<file path="config.mk">
export PLATFORM = ihp-sg13g2
export DESIGN_NAME = gb_bus_write_capture
export DESIGN_NICKNAME = d
export VERILOG_FILES = /design/src/rtl/gb_bus_pkg.sv /design/src/rtl/gb_event_fifo.sv /design/src/rtl/gb_bus_write_capture.sv
export SDC_FILE = /design/constraint.sdc
export NUM_CORES = 1
export LEC_CHECK = 0
export BUFFER_PORTS_ARGS = -buffer_cell sg13g2_buf_2
export CAP_MARGIN = 15
export CORE_MARGIN = 22
export CORE_UTILIZATION = 30
export CTS_CLUSTER_DIAMETER = 50
export DETAILED_ROUTE_END_ITERATION = 8
export GPL_TIMING_DRIVEN = 0
export PLACE_DENSITY_LB_ADDON = 0.12
export SLEW_MARGIN = 20
export SYNTH_ARGS = -nofsm -noshare
export SYNTH_HDL_FRONTEND = slang
export SYNTH_SLANG_ARGS = --single-unit
</file>
<file path="constraint.sdc">
create_clock -name CLK -period 1.3 [get_ports CLK]
set_input_delay 0.26 -clock CLK [delete_from_list [all_inputs] [get_ports CLK]]
set_output_delay 0.26 -clock CLK [all_outputs]
set_load 0.05 [all_outputs]
</file>
<file path="src/rtl/gb_bus_pkg.sv">
// Shared definitions for the Game Boy bus write-capture front end and the
// cartridge mapper behind it.
//   - cap_state_e : capture FSM encoding
//   - EV_W        : packed event width {cs, addr[3:0], data[7:0]}
//   - NIB_*       : mapper register address nibbles (GB_A[15:12])
//   - pack_event  : builds a packed event word
package gb_bus_pkg;

  typedef enum logic [1:0] {
    IDLE  = 2'd0,
    LOW   = 2'd1,
    ARMED = 2'd2
  } cap_state_e;

  localparam int EV_W = 13;

  localparam logic [3:0] NIB_RAM_EN_0   = 4'h0;
  localparam logic [3:0] NIB_RAM_EN_1   = 4'h1;
  localparam logic [3:0] NIB_ROM_LO     = 4'h2;
  localparam logic [3:0] NIB_ROM_HI     = 4'h3;
  localparam logic [3:0] NIB_RAM_BANK_0 = 4'h4;
  localparam logic [3:0] NIB_RAM_BANK_1 = 4'h5;

  function automatic logic [EV_W-1:0] pack_event(input logic cs,
                                                  input logic [3:0] addr,
                                                  input logic [7:0] data);
    return {cs, addr, data};
  endfunction

endpackage

</file>
<file path="src/rtl/gb_event_fifo.sv">
// Show-ahead synchronous FIFO for captured bus events.
//   clk, rst_n : clock, async active-low reset (FIFO empties)
//   push/wdata : write request; ignored when full unless a pop happens too
//   pop        : consume head; ignored when empty
//   rdata      : head entry while non-empty, otherwise last popped value
//   empty/full : occupancy flags
module gb_event_fifo #(
  parameter int WIDTH = 13,
  parameter int DEPTH = 4
) (
  input  logic             clk,
  input  logic             rst_n,
  input  logic             push,
  input  logic [WIDTH-1:0] wdata,
  input  logic             pop,
  output logic [WIDTH-1:0] rdata,
  output logic             empty,
  output logic             full
);

  localparam int AW = $clog2(DEPTH);

  logic [WIDTH-1:0] mem [DEPTH];
  logic [AW-1:0]    wr_ptr;
  logic [AW-1:0]    rd_ptr;
  logic [AW:0]      count;
  logic [WIDTH-1:0] last_q;
  logic             pop_ok;
  logic             push_ok;

  assign empty   = (count == '0);
  assign full    = (count == (AW+1)'(DEPTH));
  assign pop_ok  = pop & ~empty;
  // A pop in the same cycle frees the slot the push lands in.
  assign push_ok = push & (~full | pop_ok);

  // Once drained, keep presenting the last popped entry rather than stale memory.
  assign rdata = empty ? last_q : mem[rd_ptr];

  always_ff @(posedge clk) begin
    if (push_ok) mem[wr_ptr] <= wdata;
  end

  always_ff @(posedge clk or negedge rst_n) begin
    if (!rst_n) begin
      wr_ptr <= '0;
      rd_ptr <= '0;
      count  <= '0;
      last_q <= '0;
    end else begin
      if (push_ok) wr_ptr <= wr_ptr + AW'(1);
      if (pop_ok) begin
        rd_ptr <= rd_ptr + AW'(1);
        last_q <= mem[rd_ptr];
      end
      count <= count + (AW+1)'(push_ok) - (AW+1)'(pop_ok);
    end
  end

endmodule

</file>
<file path="src/rtl/gb_bus_write_capture.sv">
// Oversamples the asynchronous Game Boy bus, filters WR glitches and turns
// each accepted CPU write into one event queued for the mapper.
//   CLK, GB_RST      : block clock, async active-low reset
//   GB_A/GB_D        : bus address nibble [15:12] and data (async)
//   GB_WR/GB_CS      : active-low write strobe and RAM chip select (async)
//   EV_VALID/READY   : event handshake, pop on VALID & READY
//   EV_ADDR/DATA/CS  : head event fields (EV_CS=1 means GB_CS was low)
//   OVERFLOW         : sticky, an event was dropped on a full FIFO
//   GLITCH           : one-cycle pulse when a short WR-low is discarded
//
// state | meaning
// IDLE  | waiting for a synchronized WR-low
// LOW   | WR low for fewer than FILTER_LEN samples, still a glitch candidate
// ARMED | write accepted, tracking last low sample until WR rises
module gb_bus_write_capture
  import gb_bus_pkg::*;
#(
  parameter int SYNC_STAGES = 2,
  parameter int FILTER_LEN  = 3,
  parameter int FIFO_DEPTH  = 4
) (
  input  logic       CLK,
  input  logic       GB_RST,
  input  logic [3:0] GB_A,
  input  logic [7:0] GB_D,
  input  logic       GB_WR,
  input  logic       GB_CS,
  output logic       EV_VALID,
  input  logic       EV_READY,
  output logic [3:0] EV_ADDR,
  output logic [7:0] EV_DATA,
  output logic       EV_CS,
  output logic       OVERFLOW,
  output logic       GLITCH
);

  localparam logic [3:0] FLEN = 4'(FILTER_LEN);

  logic [SYNC_STAGES-1:0] wr_sync;
  logic [SYNC_STAGES-1:0] cs_sync;
  logic [3:0]             a_sync [SYNC_STAGES];
  logic [7:0]             d_sync [SYNC_STAGES];
  logic                   wr_s;
  logic                   cs_s;
  logic [3:0]             a_s;
  logic [7:0]             d_s;

  // Strobes reset to their inactive (high) level so reset release looks idle.
  always_ff @(posedge CLK or negedge GB_RST) begin
    if (!GB_RST) begin
      wr_sync <= '1;
      cs_sync <= '1;
      for (int i = 0; i < SYNC_STAGES; i++) begin
        a_sync[i] <= '0;
        d_sync[i] <= '0;
      end
    end else begin
      wr_sync   <= {wr_sync[SYNC_STAGES-2:0], GB_WR};
      cs_sync   <= {cs_sync[SYNC_STAGES-2:0], GB_CS};
      a_sync[0] <= GB_A;
      d_sync[0] <= GB_D;
      for (int i = 1; i < SYNC_STAGES; i++) begin
        a_sync[i] <= a_sync[i-1];
        d_sync[i] <= d_sync[i-1];
      end
    end
  end

  assign wr_s = wr_sync[SYNC_STAGES-1];
  assign cs_s = cs_sync[SYNC_STAGES-1];
  assign a_s  = a_sync[SYNC_STAGES-1];
  assign d_s  = d_sync[SYNC_STAGES-1];

  cap_state_e      state_q, state_d;
  logic [3:0]      cnt_q, cnt_d;
  logic [EV_W-1:0] hold_q, hold_d;
  logic [EV_W-1:0] capture;
  logic            glitch_q, glitch_d;
  logic            ovf_q;
  logic            push;
  logic            fifo_empty;
  logic            fifo_full;
  logic [EV_W-1:0] head;

  assign capture = pack_event(~cs_s, a_s, d_s);

  always_ff @(posedge CLK or negedge GB_RST) begin
    if (!GB_RST) begin
      state_q  <= IDLE;
      cnt_q    <= '0;
      hold_q   <= '0;
      glitch_q <= 1'b0;
      ovf_q    <= 1'b0;
    end else begin
      state_q  <= state_d;
      cnt_q    <= cnt_d;
      hold_q   <= hold_d;
      glitch_q <= glitch_d;
      // Drop happens when the FIFO is full and the head is not leaving this cycle.
      if (push && fifo_full && !(EV_READY && !fifo_empty)) ovf_q <= 1'b1;
    end
  end

  always_comb begin
    state_d  = state_q;
    cnt_d    = cnt_q;
    hold_d   = hold_q;
    glitch_d = 1'b0;
    push     = 1'b0;
    case (state_q)
      IDLE: begin
        if (!wr_s) begin
          cnt_d   = 4'd1;
          hold_d  = capture;
          state_d = (FLEN == 4'd1) ? ARMED : LOW;
        end
      end
      LOW: begin
        if (!wr_s) begin
          hold_d = capture;
          if (cnt_q < FLEN) cnt_d = cnt_q + 4'd1;
          if (cnt_q + 4'd1 >= FLEN) state_d = ARMED;
        end else begin
          glitch_d = 1'b1;
          state_d  = IDLE;
        end
      end
      ARMED: begin
        // Keep recapturing so the committed value is the last low sample.
        if (!wr_s) begin
          hold_d = capture;
        end else begin
          push    = 1'b1;
          state_d = IDLE;
        end
      end
      default: state_d = IDLE;
    endcase
  end

  gb_event_fifo #(
    .WIDTH(EV_W),
    .DEPTH(FIFO_DEPTH)
  ) u_fifo (
    .clk  (CLK),
    .rst_n(GB_RST),
    .push (push),
    .wdata(hold_q),
    .pop  (EV_READY),
    .rdata(head),
    .empty(fifo_empty),
    .full (fifo_full)
  );

  assign EV_VALID = ~fifo_empty;
  assign EV_CS    = head[12];
  assign EV_ADDR  = head[11:8];
  assign EV_DATA  = head[7:0];
  assign OVERFLOW = ovf_q;
  assign GLITCH   = glitch_q;

endmodule

</file>
==> results of run 1 <==
-- worst register-to-register path: stages, from the launching register on --
cell	delay, ns
dfrbpq_1	0.21
nand2b_2	0.15
nor2_2	0.09
buf_2	0.10
nand4_1	0.13
buf_2	0.13
buf_8	0.09
buf_16	0.08
mux2_1	0.13
-- final timing paths --
check	startpoint	cells past startpoint	end	slack, ns
max	u_fifo.rd_ptr[0]	6	EV_DATA[0]	-0.26
min	EV_READY	3	u_fifo.rd_ptr[1]	0.11
max reg2reg	state_q[0]	8	u_fifo.mem[3][10]	0.07
min reg2reg	d_sync[9]	0	d_s[1]	0.19
max in group asynchronous	GB_RST	4	d_s[0]	0.52
min in group asynchronous	GB_RST	3	wr_sync[1]	0.40
-- synth_stat cells --
cell	count
inv_1	9
a21oi_1	4
nand3b_1	1
inv_2	1
nor4_2	2
and3_1	1
nor2b_2	1
nor4_1	2
xnor2_1	5
nand2_1	2
nand2b_1	1
a21o_1	1
buf_1	2
mux2_1	91
a22oi_1	2
or3_1	2
or2_1	2
nand2_2	2
nor3_2	1
tiehi	1
nor2_1	6
nand3_1	3
buf_2	7
nor2b_1	4
nor3_1	6
buf_4	2
nand2b_2	1
nand4_1	4
mux4_1	13
buf_8	5
o21ai_1	2
dfrbpq_1	121
and2_1	3
nor2_2	1
-- placed cells by master, fill, tap and decap left out, drive strengths merged --
| master | instances |
|---|---|
| a21o | 1 |
| a21oi | 4 |
| a22oi | 2 |
| and2 | 3 |
| and3 | 1 |
| buf | 140 |
| dfrbpq | 121 |
| dlygate4sd3 | 14 |
| inv | 17 |
| mux2 | 91 |
| mux4 | 13 |
| nand2 | 4 |
| nand2b | 2 |
| nand3 | 3 |
| nand3b | 1 |
| nand4 | 4 |
| nor2 | 7 |
| nor2b | 5 |
| nor3 | 7 |
| nor4 | 4 |
| o21ai | 2 |
| or2 | 2 |
| or3 | 2 |
| tiehi | 52 |
| xnor2 | 5 |
-- layout make-up --
class                           count  area share (%)
Clock buffer                       49            12.3
Sequential cell                   121            48.5
Tie cell                           52            3.08
Timing Repair Buffer               91            10.4
Multi-Input combinational cell    163            22.8
Clock inverter                      7           0.311
Buffer                             14            2.21
Inverter                           10           0.489
-- metrics by stage --
stage	hold WS, ns	instances	setup TNS (ns)
floorplan	0.184	362	0
global placement	0.184	393	-11.32
detailed placement	0.184	415	-19.92
CTS	0.0950	498	-3.54
global route	0.0924	507	-4.01
finish	0.110	507	-2.92
-- registers in the layout, summed over array words and instances (netlist names) --
| signal | count |
|---|---|
| GLITCH | 1 |
| OVERFLOW | 1 |
| a_s | 4 |
| a_sync | 4 |
| cnt_q | 4 |
| cs_sync | 2 |
| d_s | 8 |
| d_sync | 8 |
| hold_q | 13 |
| state_q | 2 |
| u_fifo.count | 3 |
| u_fifo.last_q | 13 |
| u_fifo.mem | 52 |
| u_fifo.rd_ptr | 2 |
| u_fifo.wr_ptr | 2 |
| wr_sync | 2 |
-- repair_timing --
| item | 4_1_cts | 5_1_grt |
|---|---|---|
| pin swaps | 4 | 3 |
| endpoints found under the setup margin | 64 | 60 |
| endpoints found under the hold margin | 14 | 0 |
| setup buffers | 14 | 10 |
| hold buffers | 14 | 0 |
| gates resized for setup | 56 | 24 |
-- kinds of logic (layout without fill, tap and decap cells) --
family / count (synthesis) / after routing
compound gates: 9 / 9
xor+xnor: 5 / 5
buf+inv: 26 / 171
flops: 121 / 121
mux: 104 / 104
other cells: 1 / 52
simple gates: 45 / 45
-- report_power, final --
part | total [mW] | switching [mW] | internal [mW]
sequential | 6.63 | 0.358 | 6.27
combinational | 3.42 | 1.34 | 2.08
clock | 5.09 | 1.43 | 3.66
-- layer usage --
metal   track usage [%]  wire length [µm]
Metal5                0                 0
Metal4                0                10
Metal3             7.80              7080
Metal2             10.6              7980
==> impl_metrics.tcl, run 1 <==
set metrics [dict create \
    worst-slew-pin-transition_ns 0.393 \
    yosysSeqAreaShare_pct 65.9 \
    ys_ff_latch 121 \
    criticalPathCategory "flip-flop to output pin" \
    fin_area_um2 12200 \
    hold_path.class "input pin to flip-flop" \
    antenna_found_initial 0 \
    postLayoutCoreUtil_pct 41.6 \
    cts-root-buf "buf_8" \
    synth_cells 311 \
    crit_path_end_kind "output pin" \
    start_util_pct 30.6 \
    drv_fanout 1 \
    synth_area_um2 8990 \
    ys.warnings.count 1 \
    drtAntennaViolNets 0 \
    antenna_cells 0 \
    dp_hpwl_mm 10.2 \
    final_max_slew_viol_count 0 \
    peakVddDrop_uv 6650 \
    start_kind "flip-flop" \
    placed_cell_area_um2 9800 \
    violations "fanout limit, setup timing" \
    setup_viol 13 \
    synthSimpleGateAreaFrac_pct 5.19 \
    clkSinkCount 121 \
    maxSlewHeadroom_pct 84.3 \
    cp_top_family "multiplexers" \
    grt_pass1_wl_mm 23.3 \
    drc 0 \
    num_rows 45 \
    taps 0 \
    cts_inserted_buffers 49 \
    grt_usage_pct 4.54 \
    report.power.total_mw 15.1 \
    critPathArrivalTime_ns 1.30 \
    ys_types 34 \
    grt_overflow 0 \
    ctsHtreeMaxLevel 5 \
    coreArea_um2 29400 \
    grt_pass1_vias 3266 \
    nFillCells 1703 \
    vias 2825 \
    max_stage_delay_ns 0.26 \
    drv_cap 0 \
    yosys.area_share.xor_xnor_pct 0.807 \
    drive_gt1_share_pct 25.8 \
    drt_first_pass_iters 4 \
    synth_comb_area_leader "multiplexers" \
    setup_ws_ns -0.258 \
    clk_pin_slew_ns 0.02 \
    fin_crit_ns 1.56 \
    gp_congestion 0.481 \
    p_per_area_nw_per_um2 1240 \
    synth_top_area_share_pct 65.9 \
    hold_violations 0 \
    crit_slowest_cell "mux4_1" \
    wl_per_cell_um 29.7 \
    fin_crit_sh_pct 120 \
    dp_slack_ns -0.523 \
    grt_max_degree 17 \
    syn_avg_cell_area_um2 28.9 \
    via_per_inst 5.57 \
    fin_nets 519 \
    fin_worst_skew_ns 0.00409 \
    rsz0062_at_grt "true" \
    fmax_ghz 0.642 \
    ios 33 \
    synth.largest_area_cell "dfrbpq_1" \
    dieArea_um2 47100 \
    ys_top_cells_by_area "dfrbpq_1, mux2_1, mux4_1" \
    synth_mux_area_share_pct 23.9 \
    finalWirelength_mm 15.1 \
    die_w_um 217 \
    crit_buf_inv 4 \
    port-buffer-count 31 \
    crit_required_ns 1.04 \
    power.leakage_nw 1180 \
    cp_cell_sequence "buf_8 > buf_16 > buf_2 > mux4_1 > mux2_1 > buf_4" \
    die_y_um 217 \
    crit_fanout 2 \
    synth-compound-area-share_pct 0.988 \
    drt_iter0_markers 72 \
    clock_path_buffers 3 \
    regArea_um2 5940 \
    multi_input_area_um2 2790 \
    status "finished with violations" \
    flow.area_growth_from_synthesis_pct 36.2 \
    cts_tree "done" \
    insertion_delay_ns 0.37 \
]
Note: power is estimated with default switching activity, not from simulation.
==> run 2, diff against run 1 <==
clock period = 1.4 ns   (was 1.3 ns; I/O delays follow)
==> run 2 against run 1 <==
Effect of this change: the flow still finishes with violations (fanout limit, setup timing); sequential share of layout area grew 0.52 points; highest routed layer unchanged; die area is the same; clock skew is essentially flat; combinational power shrank 8.2%.
==> impl_metrics.tcl, run 2 (synthesized netlist as in run 1, its figures left out) <==
set metrics [dict create \
    status "finished with violations" \
    violations "fanout limit, setup timing" \
    drtAntennaViolNets 0 \
    drc 0 \
    hold_violations 0 \
    mostFrequentLayoutCells "dfrbpq_1, mux2_1, tiehi" \
    worst-r2r-setup-slack_ns 0.11 \
    port-buffer-count 31 \
    drt_iter0_markers 57 \
    grt_pass1_wl_mm 23.1 \
    regMostFlops "u_fifo.mem" \
    dieArea_um2 47100 \
    fin_worst_skew_ns 0.00368 \
    dp_hpwl_mm 10.2 \
    coreArea_um2 29400 \
    regToRegEndpoint "u_fifo.mem[1][10]" \
    drv_fanout 1 \
    worst-slew-pin-transition_ns 0.378 \
    comb_power_share_pct 22.4 \
    grt_pass1_vias 3241 \
    flow.area_growth_from_synthesis_pct 34.7 \
    antenna_found_initial 0 \
    die_w_um 217 \
    peakVddDrop_uv 8070 \
    rsz0062_at_grt "true" \
    drv_cap 0 \
    die_y_um 217 \
    clock_power_share_pct 33.7 \
    largest_register_ffs 52 \
    crit_fanout 5 \
    crit_path_end_kind "output pin" \
    maxSlewHeadroom_pct 84.9 \
    seqPwrFrac_pct 43.9 \
    whs_path_depth 3 \
    p_int_mw 11.1 \
    fin_nets 512 \
    p_sw_share_pct 20.6 \
    p_per_area_nw_per_um2 1160 \
    via_per_inst 5.58 \
    cts-root-buf "buf_8" \
    grt_overflow 0 \
    clkSinkCount 121 \
    wl_per_cell_um 29.8 \
    finalWirelength_mm 14.9 \
    crit_required_ns 1.12 \
    min_to "u_fifo.rd_ptr[1]" \
    grt_usage_pct 4.52 \
    ctsHtreeMaxLevel 5 \
    insertion_delay_ns 0.37 \
    setup_ws_ns -0.161 \
    clock_path_buffers 3 \
    antenna_cells 0 \
    drive_gt1_share_pct 25.4 \
    vias 2789 \
    grt_max_degree 17 \
    criticalPathCategory "flip-flop to output pin" \
    ios 33 \
    gp_congestion 0.481 \
    holdCritStartpoint "EV_READY" \
    report.power.total_mw 14.0 \
    postLayoutCoreUtil_pct 41.2 \
    dp_slack_ns -0.443 \
    top_regs "u_fifo.mem (52), hold_q (13), u_fifo.last_q (13)" \
    ff2ff_path_depth 7 \
    cts_tree "done" \
    cts_inserted_buffers 49 \
    final_common_cell "dfrbpq_1" \
    critPathArrivalTime_ns 1.28 \
    rr_startpoint "state_q[0]" \
    start_kind "flip-flop" \
    nFillCells 1705 \
    fmax_ghz 0.641 \
    fin_crit_ns 1.56 \
    start_util_pct 30.6 \
    num_rows 45 \
    setup_viol 13 \
    clk_pin_slew_ns 0.02 \
    p_switching_mw 2.88 \
    fin_crit_sh_pct 111 \
    drt_first_pass_iters 4 \
    final_max_slew_viol_count 0 \
    power.leakage_nw 1190 \
    hold_path.class "input pin to flip-flop" \
    taps 0 \
]
-- run 2: changes by cell type in the layout (fill, tap and decap cells not counted), sizes merged --
cell	delta
buf	-7
-- run 2: power by group through the flow --
| stage | clock [mW] | sequential, mW | combinational (mW) |
|---|---|---|---|
| finish | 4.72 | 6.15 | 3.14 |
| global placement | 0 | 6.16 | 2.45 |
| CTS | 4.79 | 6.17 | 2.92 |
| global route | 4.99 | 6.22 | 3.35 |
| detailed placement | 0 | 6.17 | 2.52 |
| floorplan | 0 | 6.06 | 1.93 |
-- run 2: how the worst max path moves through the flow --
| stage | from | end | slack [ns] | depth (start not counted) |
|---|---|---|---|---|
| 6_report | u_fifo.rd_ptr[0] | EV_DATA[3] | -0.16 | 6 |
| 3_5_place_dp | u_fifo.rd_ptr[0] | EV_ADDR[2] | -0.44 | 6 |
| 3_3_place_gp | u_fifo.rd_ptr[1] | EV_ADDR[2] | -0.17 | 5 |
| 4_1_cts | u_fifo.rd_ptr[0] | EV_ADDR[2] | -0.22 | 6 |
| 5_1_grt | u_fifo.rd_ptr[0] | EV_ADDR[2] | -0.27 | 6 |
| 2_1_floorplan | u_fifo.rd_ptr[0] | EV_ADDR[1] | 0.14 | 4 |
-- run 2: metal layers --
| layer | wire length [µm] | GRT usage (%) | vias up |
|---|---|---|---|
| Metal1 | - | - | 1552 |
| Metal2 | 7880 | 10.6 | 1235 |
| Metal3 | 7020 | 7.79 | 2 |
| Metal4 | 10 | 0 | 0 |
| Metal5 | 0 | 0 | - |
-- run 2: what timing repair did --
action                                  4_1_cts  5_1_grt
hold buffers                                 13        1
endpoints found under the hold margin        13        1
gates resized for setup                      46       24
pin swaps                                     2        3
endpoints found under the setup margin       64       61
setup buffers                                 8        9
-- run 2: final cells by class --
cell class	instances	area [µm²]	share of cell area, %
Buffer	14	270	2.23
Tie cell	52	377	3.12
Clock buffer	49	1500	12.4
Timing Repair Buffer	84	1140	9.41
Multi-Input combinational cell	163	2790	23.0
Clock inverter	7	38.1	0.315
Inverter	10	56.2	0.465
Sequential cell	121	5930	49.0
-- run 2: critical path, cell delays in order (launching register included) --
cell and delay [ns]:
dfrbpq_1 0.18, buf_8 0.08, buf_2 0.09, buf_16 0.08, mux4_1 0.23, mux2_2 0.15
buf_8 0.10
-- run 2: through the flow --
stage	std cells	setup TNS, ns	area, µm²	hold slack, ns
final	500	-1.86	12100	0.130
after CTS	491	-2.42	11900	0.00143
after floorplan	362	0	9360	0.184
after global routing	500	-2.92	12100	0.112
after detailed placement	415	-14.62	9800	0.184
after global placement	393	-4.80	9640	0.184
==> run 3, diff against run 2 <==
SETUP_SLACK_MARGIN = 0.02   (was unset)
==> run 3 against run 2 <==
Effect of this change: the flow still finishes with violations (fanout limit, setup timing); utilization hardly changed; global-route usage stayed put; critical endpoint is now EV_DATA[1]; clock-buffer cell count stayed put; clock power hardly changed; non-clock buffer count is 1 higher; via count is 0.25% higher; final cell count is 0.20% higher; sequential cell count stayed put; power hardly changed; critical path type unchanged; sequential power hardly changed.
==> impl_metrics.tcl, run 3 (synthesized netlist as in run 1, its figures left out) <==
set metrics [dict create \
    vias 2796 \
    status "finished with violations" \
    rr_startpoint "state_q[0]" \
    maxSlewHeadroom_pct 84.9 \
    gp_congestion 0.481 \
    crit_path_end_kind "output pin" \
    regToRegEndpoint "u_fifo.mem[3][10]" \
    dieArea_um2 47100 \
    fmax_ghz 0.640 \
    grt_max_degree 17 \
    fin_nets 513 \
    crit_fanout 8 \
    ff2ff_path_depth 7 \
    fin_crit_sh_pct 112 \
    insertion_delay_ns 0.37 \
    clkSinkCount 121 \
    final_common_cell "dfrbpq_1" \
    drive_gt1_share_pct 25.3 \
    dp_hpwl_mm 10.2 \
    antenna_cells 0 \
    fin_crit_ns 1.56 \
    drv_cap 0 \
    flow.area_growth_from_synthesis_pct 34.8 \
    placed_cell_area_um2 9800 \
    grt_pass1_vias 3241 \
    crit_required_ns 1.12 \
    grt_overflow 0 \
    power.leakage_nw 1190 \
    crit_start "u_fifo.rd_ptr[0]" \
    ios 33 \
    cts_inserted_buffers 49 \
    fin_area_um2 12100 \
    wl_per_cell_um 29.8 \
    taps 0 \
    p_per_area_nw_per_um2 1160 \
    metal2Wirelength_mm 7.85 \
    wl_metal4_um 56 \
    cts_tree "done" \
    critPathArrivalTime_ns 1.28 \
    worst_hold_slack_ns 0.131 \
    drt_first_pass_iters 4 \
    die_y_um 217 \
    rsz0062_at_grt "true" \
    criticalPathCategory "flip-flop to output pin" \
    wl_metal3_mm 7.02 \
    worst-slew-pin-transition_ns 0.378 \
    nFillCells 1705 \
    setup_viol 13 \
    cts-root-buf "buf_8" \
    port-buffer-count 31 \
    crit_end "EV_DATA[1]" \
    drc 0 \
    worst-r2r-setup-slack_ns 0.11 \
    start_util_pct 30.6 \
    num_rows 45 \
    regMostFlops "u_fifo.mem" \
    coreArea_um2 29400 \
    setup_ws_ns -0.162 \
    grt_pass1_wl_mm 23.1 \
    fin_worst_skew_ns 0.00327 \
    clock_path_buffers 3 \
    violations "fanout limit, setup timing" \
    drv_fanout 1 \
    grt_usage_pct 4.52 \
    via_per_inst 5.58 \
    largest_register_ffs 52 \
    start_kind "flip-flop" \
    tns_ns -1.86 \
    antenna_found_initial 0 \
    drt_iter0_markers 63 \
    finalWirelength_mm 14.9 \
    clk_pin_slew_ns 0.02 \
    top_regs "u_fifo.mem (52), hold_q (13), u_fifo.last_q (13)" \
    hold_violations 0 \
    hold_path.class "input pin to flip-flop" \
    dp_slack_ns -0.443 \
    final_max_slew_viol_count 0 \
    peakVddDrop_uv 8070 \
    ctsHtreeMaxLevel 5 \
    die_w_um 217 \
    drtAntennaViolNets 0 \
    mostFrequentLayoutCells "dfrbpq_1, mux2_1, tiehi" \
]
run 3: cell count changes in the layout (fill, tap and decap cells not counted):
cell   before  now
inv_4       0    1
inv_2       1    0
buf_1      23   24
run 3: power by group:
group | total [mW] | switching (mW) | internal, mW
Sequential | 6.15 | 0.328 | 5.82
Clock | 4.72 | 1.32 | 3.39
Combinational | 3.14 | 1.24 | 1.91
run 3: how the worst min path moves through the flow:
stage                    start          endpoint  slack, ns  cells after the start
global placement    d_sync[15]            d_s[7]       0.18                      0
CTS                      GB_WR        wr_sync[0]      0.001                      2
floorplan            a_sync[4]            a_s[0]       0.18                      0
finish                EV_READY  u_fifo.rd_ptr[1]       0.13                      3
detailed placement   d_sync[9]            d_s[1]       0.18                      0
global route          EV_READY  u_fifo.rd_ptr[1]       0.11                      3
run 3: per-layer routing:
metal / part of all wire, % / GRT usage, %
Metal2: 53 / 10.6
Metal3: 47 / 7.79
Metal4: 0.38 / 0
Metal5: 0 / 0
run 3: critical path: stages (launching register included):
cell      delay (ns)
dfrbpq_1        0.18
buf_8           0.08
buf_16          0.07
buf_16          0.08
mux4_1          0.26
mux2_1          0.13
buf_4           0.11
run 3: stage by stage:
step                power, mW  instances  util (%)
floorplan                7.99        362         -
global route             14.6        501      41.2
CTS                      13.9        491      40.4
global placement         8.61        393      32.8
detailed placement       8.69        415      33.3
finish                   14.0        501      41.2
run 3: repair_timing:
item / CTS / global route
gates resized for setup: 46 / 25
setup endpoints to repair: 64 / 61
hold endpoints to repair: 13 / 1
pin swaps: 2 / 3
setup buffers: 8 / 10
hold buffers: 13 / 1
run 3: final cells by class:
class                      count  area (µm²)  area share, %
clock inverter                 7        38.1          0.314
tie                           52         377           3.11
timing repair buffer          85        1150           9.46
buffer                        14         270           2.23
clock buffer                  49        1500           12.4
sequential                   121        5930           49.0
inverter                      10        59.9          0.494
multi-input combinational    163        2790           23.0
